$ cat src/rtl/resp_tx_sched.sv
// Response transmit scheduler: ALU (2-byte) and REG (1-byte) holding slots serialised to a UART TX
// with round-robin slot selection and a SEND timeout. Define RESP_SCHED_DROP_CNT_EN to add DROP_CNT.
module resp_tx_sched #(
    parameter int width    = 8,
    parameter int BUSY_TMO = 64
) (
    input  logic             CLK,
    input  logic             RST,
    input  logic [15:0]      ALU_OUT,
    input  logic             OUT_VALID,
    input  logic [width-1:0] RdData,
    input  logic             RdData_Valid,
    input  logic             Busy,
    output logic [width-1:0] TX_DATA,
    output logic             TX_D_VLD,
    output logic             RESP_PEND,
    output logic             OVF,
    output logic             TMO_ERR
`ifdef RESP_SCHED_DROP_CNT_EN
    ,
    output logic [7:0]       DROP_CNT
`endif
);

    // state     | meaning
    // S_IDLE    | no frame in flight; waits for a full slot and Busy low
    // S_SEND    | TX_D_VLD raised with TX_DATA stable; waits for Busy high or timeout
    // S_WAIT_LO | byte accepted; waits for Busy low before next byte or frame end
    typedef enum logic [1:0] {
        S_IDLE    = 2'd0,
        S_SEND    = 2'd1,
        S_WAIT_LO = 2'd2
    } state_t;

    localparam logic [7:0] TMO_LAST = 8'(BUSY_TMO - 1);

    state_t           state_q, state_d;
    logic             alu_full_q, alu_full_d;
    logic             reg_full_q, reg_full_d;
    logic [15:0]      alu_q, alu_d;
    logic [width-1:0] reg_q, reg_d;
    logic             sel_q, sel_d;     // slot in flight: 1 = REG, 0 = ALU
    logic             last_q, last_d;   // last served slot: 1 = REG, 0 = ALU
    logic             more_q, more_d;   // ALU high byte still to send
    logic [7:0]       cnt_q, cnt_d;
    logic [width-1:0] tx_data_q, tx_data_d;
    logic             ovf_q, ovf_d;
    logic             tmo_q, tmo_d;

    logic             frame_done;
    logic             pick_reg;
    logic             alu_free, reg_free;
    logic             alu_take, reg_take;
    logic [width-1:0] alu_lo, alu_hi;

    assign alu_lo   = width'(alu_q[7:0]);
    assign alu_hi   = width'(alu_q[15:8]);
    assign pick_reg = reg_full_q && (!alu_full_q || !last_q);

    always_ff @(posedge CLK) begin
        if (RST) begin
            state_q    <= S_IDLE;
            alu_full_q <= 1'b0;
            reg_full_q <= 1'b0;
            alu_q      <= '0;
            reg_q      <= '0;
            sel_q      <= 1'b0;
            last_q     <= 1'b1;
            more_q     <= 1'b0;
            cnt_q      <= '0;
            tx_data_q  <= '0;
            ovf_q      <= 1'b0;
            tmo_q      <= 1'b0;
        end else begin
            state_q    <= state_d;
            alu_full_q <= alu_full_d;
            reg_full_q <= reg_full_d;
            alu_q      <= alu_d;
            reg_q      <= reg_d;
            sel_q      <= sel_d;
            last_q     <= last_d;
            more_q     <= more_d;
            cnt_q      <= cnt_d;
            tx_data_q  <= tx_data_d;
            ovf_q      <= ovf_d;
            tmo_q      <= tmo_d;
        end
    end

    always_comb begin
        state_d    = state_q;
        sel_d      = sel_q;
        last_d     = last_q;
        more_d     = more_q;
        cnt_d      = cnt_q;
        tx_data_d  = tx_data_q;
        frame_done = 1'b0;
        tmo_d      = 1'b0;

        case (state_q)
            S_IDLE: begin
                if (!Busy && (alu_full_q || reg_full_q)) begin
                    sel_d     = pick_reg;
                    last_d    = pick_reg;
                    more_d    = !pick_reg;
                    tx_data_d = pick_reg ? reg_q : alu_lo;
                    cnt_d     = '0;
                    state_d   = S_SEND;
                end
            end
            S_SEND: begin
                if (Busy) begin
                    state_d = S_WAIT_LO;
                end else if (cnt_q == TMO_LAST) begin
                    frame_done = 1'b1;
                    tmo_d      = 1'b1;
                    state_d    = S_IDLE;
                end else begin
                    cnt_d = cnt_q + 8'd1;
                end
            end
            S_WAIT_LO: begin
                if (!Busy) begin
                    if (more_q) begin
                        tx_data_d = alu_hi;
                        more_d    = 1'b0;
                        cnt_d     = '0;
                        state_d   = S_SEND;
                    end else begin
                        frame_done = 1'b1;
                        state_d    = S_IDLE;
                    end
                end
            end
            default: state_d = S_IDLE;
        endcase

        // a slot freed this cycle may be refilled by a strobe in the same cycle
        alu_free   = frame_done && !sel_q;
        reg_free   = frame_done && sel_q;
        alu_take   = OUT_VALID && (!alu_full_q || alu_free);
        reg_take   = RdData_Valid && (!reg_full_q || reg_free);
        alu_full_d = (alu_full_q && !alu_free) || alu_take;
        reg_full_d = (reg_full_q && !reg_free) || reg_take;
        alu_d      = alu_take ? ALU_OUT : alu_q;
        reg_d      = reg_take ? RdData : reg_q;
        ovf_d      = (OUT_VALID && !alu_take) || (RdData_Valid && !reg_take);
    end

    always_comb begin
        TX_D_VLD  = (state_q == S_SEND);
        TX_DATA   = tx_data_q;
        RESP_PEND = alu_full_q || reg_full_q || (state_q != S_IDLE);
        OVF       = ovf_q;
        TMO_ERR   = tmo_q;
    end

`ifdef RESP_SCHED_DROP_CNT_EN
    logic [7:0] drop_cnt_q, drop_cnt_d;

    always_comb begin
        drop_cnt_d = drop_cnt_q;
        if (ovf_d && (drop_cnt_q != 8'hFF)) begin
            drop_cnt_d = drop_cnt_q + 8'd1;
        end
    end

    always_ff @(posedge CLK) begin
        if (RST) begin
            drop_cnt_q <= '0;
        end else begin
            drop_cnt_q <= drop_cnt_d;
        end
    end

    assign DROP_CNT = drop_cnt_q;
`endif

endmodule
$ cat config.mk
export PLATFORM = ihp-sg13g2
export DESIGN_NAME = resp_tx_sched
export DESIGN_NICKNAME = d
export VERILOG_FILES = /design/src/rtl/resp_tx_sched.sv
export SDC_FILE = /design/constraint.sdc
export NUM_CORES = 1
export LEC_CHECK = 0
export BUFFER_PORTS_ARGS = -buffer_cell sg13g2_buf_2
export CAP_MARGIN = 20
export CORE_MARGIN = 20
export CORE_UTILIZATION = 35
export CTS_BUF_LIST = sg13g2_buf_4 sg13g2_buf_8
export DETAILED_ROUTE_END_ITERATION = 7
export PLACE_DENSITY_LB_ADDON = 0.25
export SYNTH_ARGS = -nofsm -noshare
export SYNTH_HDL_FRONTEND = slang
export SYNTH_SLANG_ARGS = --single-unit
$ cat constraint.sdc
create_clock -name CLK -period 1.9 [get_ports CLK]
set_input_delay 0.19 -clock CLK [delete_from_list [all_inputs] [get_ports CLK]]
set_output_delay 0.19 -clock CLK [all_outputs]
set_load 0.005 [all_outputs]
==> results of run 1 <==
[cell type report]
cell class                 instances  area (µm²)
fill                             794        7058
sequential                        49        2400
multi-input combinational        191        2065
timing repair buffer              56       479.0
tie                               49       355.6
clock buffer                       9       130.6
inverter                           9       48.99
clock inverter                     7       38.10
[layout by cell type (no fill, tap or decap), types with 4 or more instances in the layout]
master	count
nor2b_1	50
dfrbpq_1	49
tiehi	49
buf_2	40
mux2_1	33
a21oi_1	20
o21ai_1	19
inv_1	16
buf_1	16
nand2_1	12
and2_1	11
nor2_1	10
buf_4	9
nand2b_1	6
nor3_1	5
or3_1	4
[path summary, 6_finish.rpt]
check / from / cells after the start / end
max: state_q[1] / 6 / alu_q[6]
min: OUT_VALID / 3 / OVF
max reg2reg: state_q[1] / 6 / alu_q[6]
min reg2reg: TX_DATA[1] / 2 / TX_DATA[1]
[logic make-up (layout without fill, tap and decap cells)]
group                     count (synthesis)  after routing  share of synthesized area (%)
AOI/OAI and AO/OA                        43             43                          8.664
xor gates and xnor gates                  3              3                         0.9368
buffers and inverters                    23             81                          3.786
DFF                                      49             49                          51.64
muxes                                    33             33                          12.88
other                                     1             49                         0.1561
and+or+nand+nor                         112            112                          21.94
[worst min-delay path, delay by kind of cell]
kind / cells / cell delay, ns
buf+inv: 1 / 0.07
compound gates: 2 / 0.09
[sequential cells by signal (all words and copies together), names as in the netlist]
signal      cells
TMO_ERR         1
reg_full_q      1
sel_q           1
last_q          1
more_q          1
cnt_q           8
OVF             1
alu_q          16
reg_q           8
TX_DATA         8
state_q         2
alu_full_q      1
[metrics by stage]
step                      hold WS [ns]  total power (µW)  instance area [µm²]  worst slack [ns]  instances
after detailed placement        0.2773              1696                 5349            0.3675        354
after global routing            0.1274              2185                 5518            0.2367        370
after floorplan                 0.2507              1635                 4997            0.7390        312
after CTS                       0.1344              2123                 5518            0.3331        370
final                           0.1511              2103                 5518            0.3261        370
after global placement          0.2751              1693                 5349            0.3989        354
[cell usage after synthesis]
master / count / area (µm²)
nand2_1: 12 / 87.09
or2_1: 3 / 27.22
buf_4: 1 / 14.52
nand2b_1: 6 / 54.43
a21o_1: 1 / 12.70
xnor2_1: 2 / 29.03
nor4_1: 2 / 21.77
tiehi: 1 / 7.258
a21oi_1: 20 / 181.4
nor2b_1: 50 / 453.6
or4_1: 1 / 14.52
o21ai_1: 19 / 172.4
xor2_1: 1 / 14.52
or3_1: 4 / 50.80
a221oi_1: 1 / 14.52
nand2b_2: 1 / 14.52
buf_1: 11 / 79.83
dfrbpq_1: 49 / 2400
a22oi_1: 2 / 21.70
nand4_1: 1 / 10.89
nor2_1: 10 / 72.58
inv_1: 9 / 48.99
nor3_1: 5 / 45.36
and2_1: 11 / 99.79
buf_8: 1 / 23.59
and4_1: 1 / 14.52
nand3_1: 3 / 27.22
and3_1: 2 / 25.40
buf_2: 1 / 9.072
mux2_1: 33 / 598.8
[power by group through the flow]
stage | combinational [µW] | clock [µW] | sequential (µW)
floorplan | 151 | 0 | 1480
global placement | 203 | 0 | 1490
detailed placement | 205 | 0 | 1490
CTS | 206 | 446 | 1470
global route | 228 | 486 | 1470
finish | 204 | 428 | 1470
[routing by layer]
metal   share of wire [%]  GRT usage, %
Metal5                  0             0
Metal4                1.1             0
Metal3                 46         8.044
Metal2                 53         11.90
==> flow_summary.toml, run 1 <==
[synthesis]
ys_types = 30
ys_seq_area_share_pct = 51.64
synth_cells = 264
ys_ff_latch = 49
syn_area_per_cell_um2 = 17.61
synth_warnings = 1
syn_area_um2 = 4648

[pwr]
power_switching_uw = 358.3
internal-power_uw = 1744
pwr-share-comb_pct = 9.7
power_frac_clock_pct = 20.3
powerDensity_nw_per_um2 = 381.1
peakVddDrop_mv = 1.976
p_leak_uw = 0.4561
switching_share_pct = 17.04
seqPwrFrac_pct = 70.0

[floorplan]
tap_cells = 0
die_area_um2 = 24100
rows = 29
die_y_um = 155.2
coreArea_um2 = 12580
die_width_um = 155.2
start_util_pct = 36.96
ios = 41

[global_route]
grt_pass1_wl_mm = 12.79
grt_pass1_vias = 2063
antenna_found_initial = 0
grt_overflow = 0
grt.total_usage_pct = 4.873
grt_start_max_net_pins = 9

[sta]
fin_crit_ns = 1.574
report.final.slew_viol_count = 0
tns_ns = 0
period_share_pct = 82.84
fin_skew_ns = 0.006351
fmax_ghz = 0.6354
rsz0062_at_grt = "false"
slew_headroom_pct = 83.98
worst_pin_slew_ns = 0.4017
setup-violations-final = 0
fanout_violations = 0
finalHoldViolCount = 0

[critical_path]
cpMaxStageDelayCell = "a22oi_1"
critPathBufInv = 1
cpPeakStageDelay_ns = 0.26
start_kind = "flop"
crit_chain = "nand2b_2, or4_1, o21ai_1, a22oi_1, buf_1, mux2_1"
crit_required_ns = 2.02
endpoint_kind = "flop"
reg2reg_slack_ns = 0.33
worst-path-max-fanout = 8
cp_top_family = "compound AO/OA/AOI/OAI gates"
critPathKind = "flop to flop"
arrival_ns = 1.69

[routing]
vias_per_cell = 5.178
drt_wl_total_mm = 8.192
vias = 1916
dr.first_iter.drc_count = 99
drtAntennaViolNets = 0
wl_metal2_mm = 4.349
route.metal4.wl_um = 91
drc = 0
routed-wl-metal3_mm = 3.751
wl_per_cell_um = 22.14
dr.pass1.iters = 4

[run_status]
outcome = "complete, no violations"

[placement]
port_buffers = 40
dp_hpwl_mm = 6.295
gp_congestion = 0.4919

[layout]
fin_util_pct = 43.88
drive_above_1_share_pct = 13.51
diodes = 0
layout-area-overhead-vs-synth_pct = 18.70
fin_nets = 394

[cts]
numCtsBuffers = 9
cts_tree = "done"
hold_buffers = 0
insertion_delay_ns = 0.24
cts_resized = 0
clkTransAtPathRegs_ns = 0.05
htreeDepth = 3
cts_setup_buffers = 0
clock_sinks = 49
cts_buffer_depth = 2
cts_root_buf = "buf_4"

[worst_hold_path]
hold_path.class = "primary input to flop"

[job]
cap_violations = 0
(Power assumes the default switching activity.)
==> inputs of run 2 (changes only) <==
==> constraint.sdc (replaced) <==
create_clock -name CLK -period 1.4 [get_ports CLK]
set_input_delay 0.14 -clock CLK [delete_from_list [all_inputs] [get_ports CLK]]
set_output_delay 0.14 -clock CLK [all_outputs]
set_load 0.005 [all_outputs]
==> run 2 against run 1 <==
Compared with the run above:
- sequential power grew 36%
- die area unchanged
- worst hold slack got worse by 0.067 ns
- wire length shrank 0.61%
- clock skew hardly changed
- register-to-register slack worse by 0.19 ns
- cell count up 1.9%
- non-clock buffer count up 7
- combinational power is 40% higher
- highest routed layer unchanged
- critical path type unchanged
- via count rose by 0.78%
- critical path depth unchanged
==> flow_summary.toml, run 2 (synthesis results as in run 1) <==
[pwr]
power.total_uw = 2865
powerDensity_nw_per_um2 = 513.9
peakVddDrop_mv = 5.248
p_leak_uw = 0.4524

[critical_path]
cpMaxStageDelayCell = "dfrbpq_1"
arrival_ns = 1.39
start_kind = "flop"
crit_chain = "and4_1, nand2_1, o21ai_1, a22oi_1, buf_2, mux2_1"
endpoint_kind = "flop"
critPathBufInv = 1
cp_top_family = "simple AND/OR/NAND/NOR gates"
critPathKind = "flop to flop"
worst-path-max-fanout = 8
cpPeakStageDelay_ns = 0.22
crit_required_ns = 1.52

[layout]
layout-area-overhead-vs-synth_pct = 19.95
largest_reg_flops = 16
fin_area_um2 = 5576
drive_above_1_share_pct = 14.32
fin_cells = 377
layout_common_cells = "50 x nor2b_1, 49 x dfrbpq_1, 49 x tiehi, 44 x buf_2, 33 x mux2_1"
layout.cells.most_common = "nor2b_1"
fin_nets = 401
fin_util_pct = 44.34
top_register = "alu_q"
diodes = 0

[cts]
insertion_delay_ns = 0.24
clkTransAtPathRegs_ns = 0.05
clock_sinks = 49
cts_buffer_depth = 2
numCtsBuffers = 9
cts_root_buf = "buf_4"
htreeDepth = 3
hold_buffers = 0
cts_tree = "done"

[sta]
fin_skew_ns = 0.006494
slew_headroom_pct = 89.54
setup-violations-final = 0
tns_ns = 0
finalHoldViolCount = 0
fmax_ghz = 0.7883
rsz0062_at_grt = "false"
fin_crit_ns = 1.269
period_share_pct = 90.61
worst_pin_slew_ns = 0.2623
report.final.slew_viol_count = 0
fanout_violations = 0

[run_status]
outcome = "complete, no violations"

[routing]
wl_metal2_mm = 4.301
wl_per_cell_um = 21.60
routed-wl-metal3_mm = 3.814
drtAntennaViolNets = 0
drc = 0
vias_per_cell = 5.122
vias = 1931
dr.pass1.iters = 4
dr.first_iter.drc_count = 69
drt_wl_total_mm = 8.142
route.metal4.wl_um = 26

[floorplan]
coreArea_um2 = 12580
die_width_um = 155.2
tap_cells = 0
start_util_pct = 36.96
ios = 41
rows = 29
die_area_um2 = 24100
die_y_um = 155.2

[placement]
port_buffers = 40
gp_congestion = 0.4908
place_area_um2 = 5400
dp_hpwl_mm = 6.307
dp_cells = 360

[global_route]
grt_overflow = 0
grt_start_max_net_pins = 9
grt_pass1_vias = 2102
grt.total_usage_pct = 4.907
use_metal2_pct = 11.75
grt_util_metal3_pct = 8.277
grt_pass1_wl_mm = 13.06
grt_use_metal4_pct = 0
antenna_found_initial = 0
grt.busiest_layer = "Metal2"

[job]
cap_violations = 0

[worst_hold_path]
hold_path.class = "primary input to flop"
==> run 2: final timing paths <==
| kind | start | to | slack, ns | cells after the start |
|---|---|---|---|---|
| hold / removal | Busy | TMO_ERR | 0.08 | 2 |
| setup reg to reg | cnt_q[1] | alu_q[2] | 0.13 | 6 |
| hold reg to reg | TX_DATA[4] | TX_DATA[4] | 0.29 | 2 |
| setup / recovery | cnt_q[1] | alu_q[2] | 0.13 | 6 |
==> run 2: cell type report <==
type	instances	area, µm²
Tie cell	49	355.6
Clock inverter	7	38.10
Timing Repair Buffer	63	537.1
Sequential cell	49	2400
Clock buffer	9	130.6
Multi-Input combinational cell	191	2065
Inverter	9	48.99
Fill cell	803	7000
==> run 2: what timing repair did <==
action | CTS | global route
resized for setup | 0 | 0
setup buffers | 0 | 1
setup endpoints to repair | 0 | 8
==> run 2: routing by layer <==
| metal | vias up | share of wire, % |
|---|---|---|
| Metal2 | 821 | 53 |
| Metal4 | 0 | 0.32 |
| Metal1 | 1100 | - |
| Metal3 | 10 | 47 |
| Metal5 | - | 0 |
==> run 2: power breakdown <==
group	internal [µW]	switching (µW)
sequential	1970	26.5
combinational	151	133
clock	252	333
==> run 2: stage by stage <==
step                      hold WS, ns  worst slack (ns)
after floorplan                0.2007            0.2390
after global routing          0.06405          0.004058
after global placement         0.2746            0.1532
after CTS                     0.07401           0.08038
after detailed placement       0.2768            0.1129
final                         0.08372            0.1314
==> inputs of run 3 (changes only) <==
--- a/config.mk
+++ b/config.mk
@@ -12,6 +12,8 @@
 export CTS_BUF_LIST = sg13g2_buf_4 sg13g2_buf_8
 export DETAILED_ROUTE_END_ITERATION = 7
 export PLACE_DENSITY_LB_ADDON = 0.25
+export RECOVER_POWER = 100
+export SETUP_SLACK_MARGIN = 0.3
 export SYNTH_ARGS = -nofsm -noshare
 export SYNTH_HDL_FRONTEND = slang
 export SYNTH_SLANG_ARGS = --single-unit
==> run 3 against run 2 <==
Compared with the run above:
- design area grew 3.1%
- clock-buffer cell count did not move
- utilization is 1.4 points higher
- non-clock buffer count rose by 14
==> flow_summary.toml, run 3 (synthesis results as in run 1) <==
[routing]
dr.pass1.iters = 4
wl_per_cell_um = 22.05
drtAntennaViolNets = 0
drc = 0
drt_wl_total_mm = 8.622
vias_per_cell = 5.105
dr.first_iter.drc_count = 40
vias = 1996

[cts]
cts_buffer_depth = 2
clkTransAtPathRegs_ns = 0.05
cts_tree = "done"
hold_buffers = 0
htreeDepth = 3
clock_sinks = 49
insertion_delay_ns = 0.24
numCtsBuffers = 9
cts_root_buf = "buf_4"

[layout]
largest_reg_flops = 16
fin_nets = 415
layout_common_cells = "49 x tiehi, 49 x nor2b_1, 45 x dfrbpq_1, 39 x buf_1, 34 x buf_2"
diodes = 0
fin_util_pct = 45.69
layout-area-overhead-vs-synth_pct = 23.61
fin_area_um2 = 5746
drive_above_1_share_pct = 14.83
top_register = "alu_q"

[sta]
period_share_pct = 84.90
setup-violations-final = 0
worst_pin_slew_ns = 0.2548
fmax_ghz = 0.8413
fin_skew_ns = 0.004786
setup_ws_ns = 0.2113
rsz0062_at_grt = "true"
tns_ns = 0
finalHoldViolCount = 0
fin_crit_ns = 1.189
report.final.slew_viol_count = 0
slew_headroom_pct = 89.84
fanout_violations = 0

[placement]
preCtsSetupSlack_ns = 0.01346
gp_congestion = 0.5019
place_area_um2 = 5407
dp_hpwl_mm = 6.524
port_buffers = 40

[pwr]
peakVddDrop_mv = 5.115
powerDensity_nw_per_um2 = 501.4
power.total_uw = 2881
p_leak_uw = 0.4458

[global_route]
grt_util_metal3_pct = 7.912
grt.total_usage_pct = 5.032
grt_overflow = 0
use_metal2_pct = 12.80
antenna_found_initial = 0
grt_pass1_vias = 2042
grt.busiest_layer = "Metal2"
grt_pass1_wl_mm = 13.37
grt_use_metal4_pct = 0
grt_start_max_net_pins = 9

[critical_path]
critPathKind = "flop to flop"
crit_required_ns = 1.52
start_kind = "flop"
worst-path-max-fanout = 8
endpoint_kind = "flop"
arrival_ns = 1.31

[floorplan]
tap_cells = 0
die_width_um = 155.2
coreArea_um2 = 12580
die_area_um2 = 24100
ios = 41
rows = 29
die_y_um = 155.2
start_util_pct = 36.96

[run_status]
outcome = "complete, no violations"

[job]
cap_violations = 0

[worst_hold_path]
hold_path.class = "primary input to flop"
## run 3: cell count changes in the layout (fill, tap and decap cells not counted), sizes merged
cell / delta
buf: +14
## run 3: final cells by class
type	instances	area (µm²)
clock inverter	7	38.10
clock buffer	9	130.6
multi-input combinational	191	2096
timing repair buffer	77	667.7
tie	49	355.6
sequential	49	2408
fill	780	6829
inverter	9	50.80
## run 3: path summary, 6_finish.rpt
path / start / end / slack [ns] / depth (start not counted)
worst max-delay path: reg_full_q / TX_DATA[4] / 0.21 / 6
worst min-delay path: Busy / TMO_ERR / 0.11 / 2
worst max register to register: reg_full_q / TX_DATA[4] / 0.21 / 6
worst min register to register: TX_DATA[7] / TX_DATA[7] / 0.29 / 2
## run 3: through the flow
stage                     hold slack [ns]  instances
after CTS                          0.1024        382
after detailed placement           0.2786        360
final                              0.1097        391
after global placement             0.2775        360
after global routing              0.09029        391
after floorplan                    0.2007        312
## run 3: critical path, cell delays in order (launching register included)
cell	delay [ns]
dfrbpq_1	0.22
inv_1	0.07
a21oi_1	0.13
buf_1	0.26
mux2_1	0.23
a21oi_1	0.09
o21ai_1	0.06
## run 3: layer usage
layer	wire [µm]	share of wire (%)	vias to the layer above
Metal1	-	-	1128
Metal4	301	3.5	0
Metal3	3842	45	38
Metal2	4478	52	830
Metal5	0	0	-
## run 3: report_power, final
group          total, µW  switching [µW]  internal [µW]
logic                305             140            165
registers           2000            26.6           1970
clock network        579             326            252
## run 3: timing repair
action | in CTS | in global routing
endpoints found under the setup margin | 40 | 43
resized for setup | 14 | 15
setup buffers | 6 | 9
pin swaps | 6 | 8
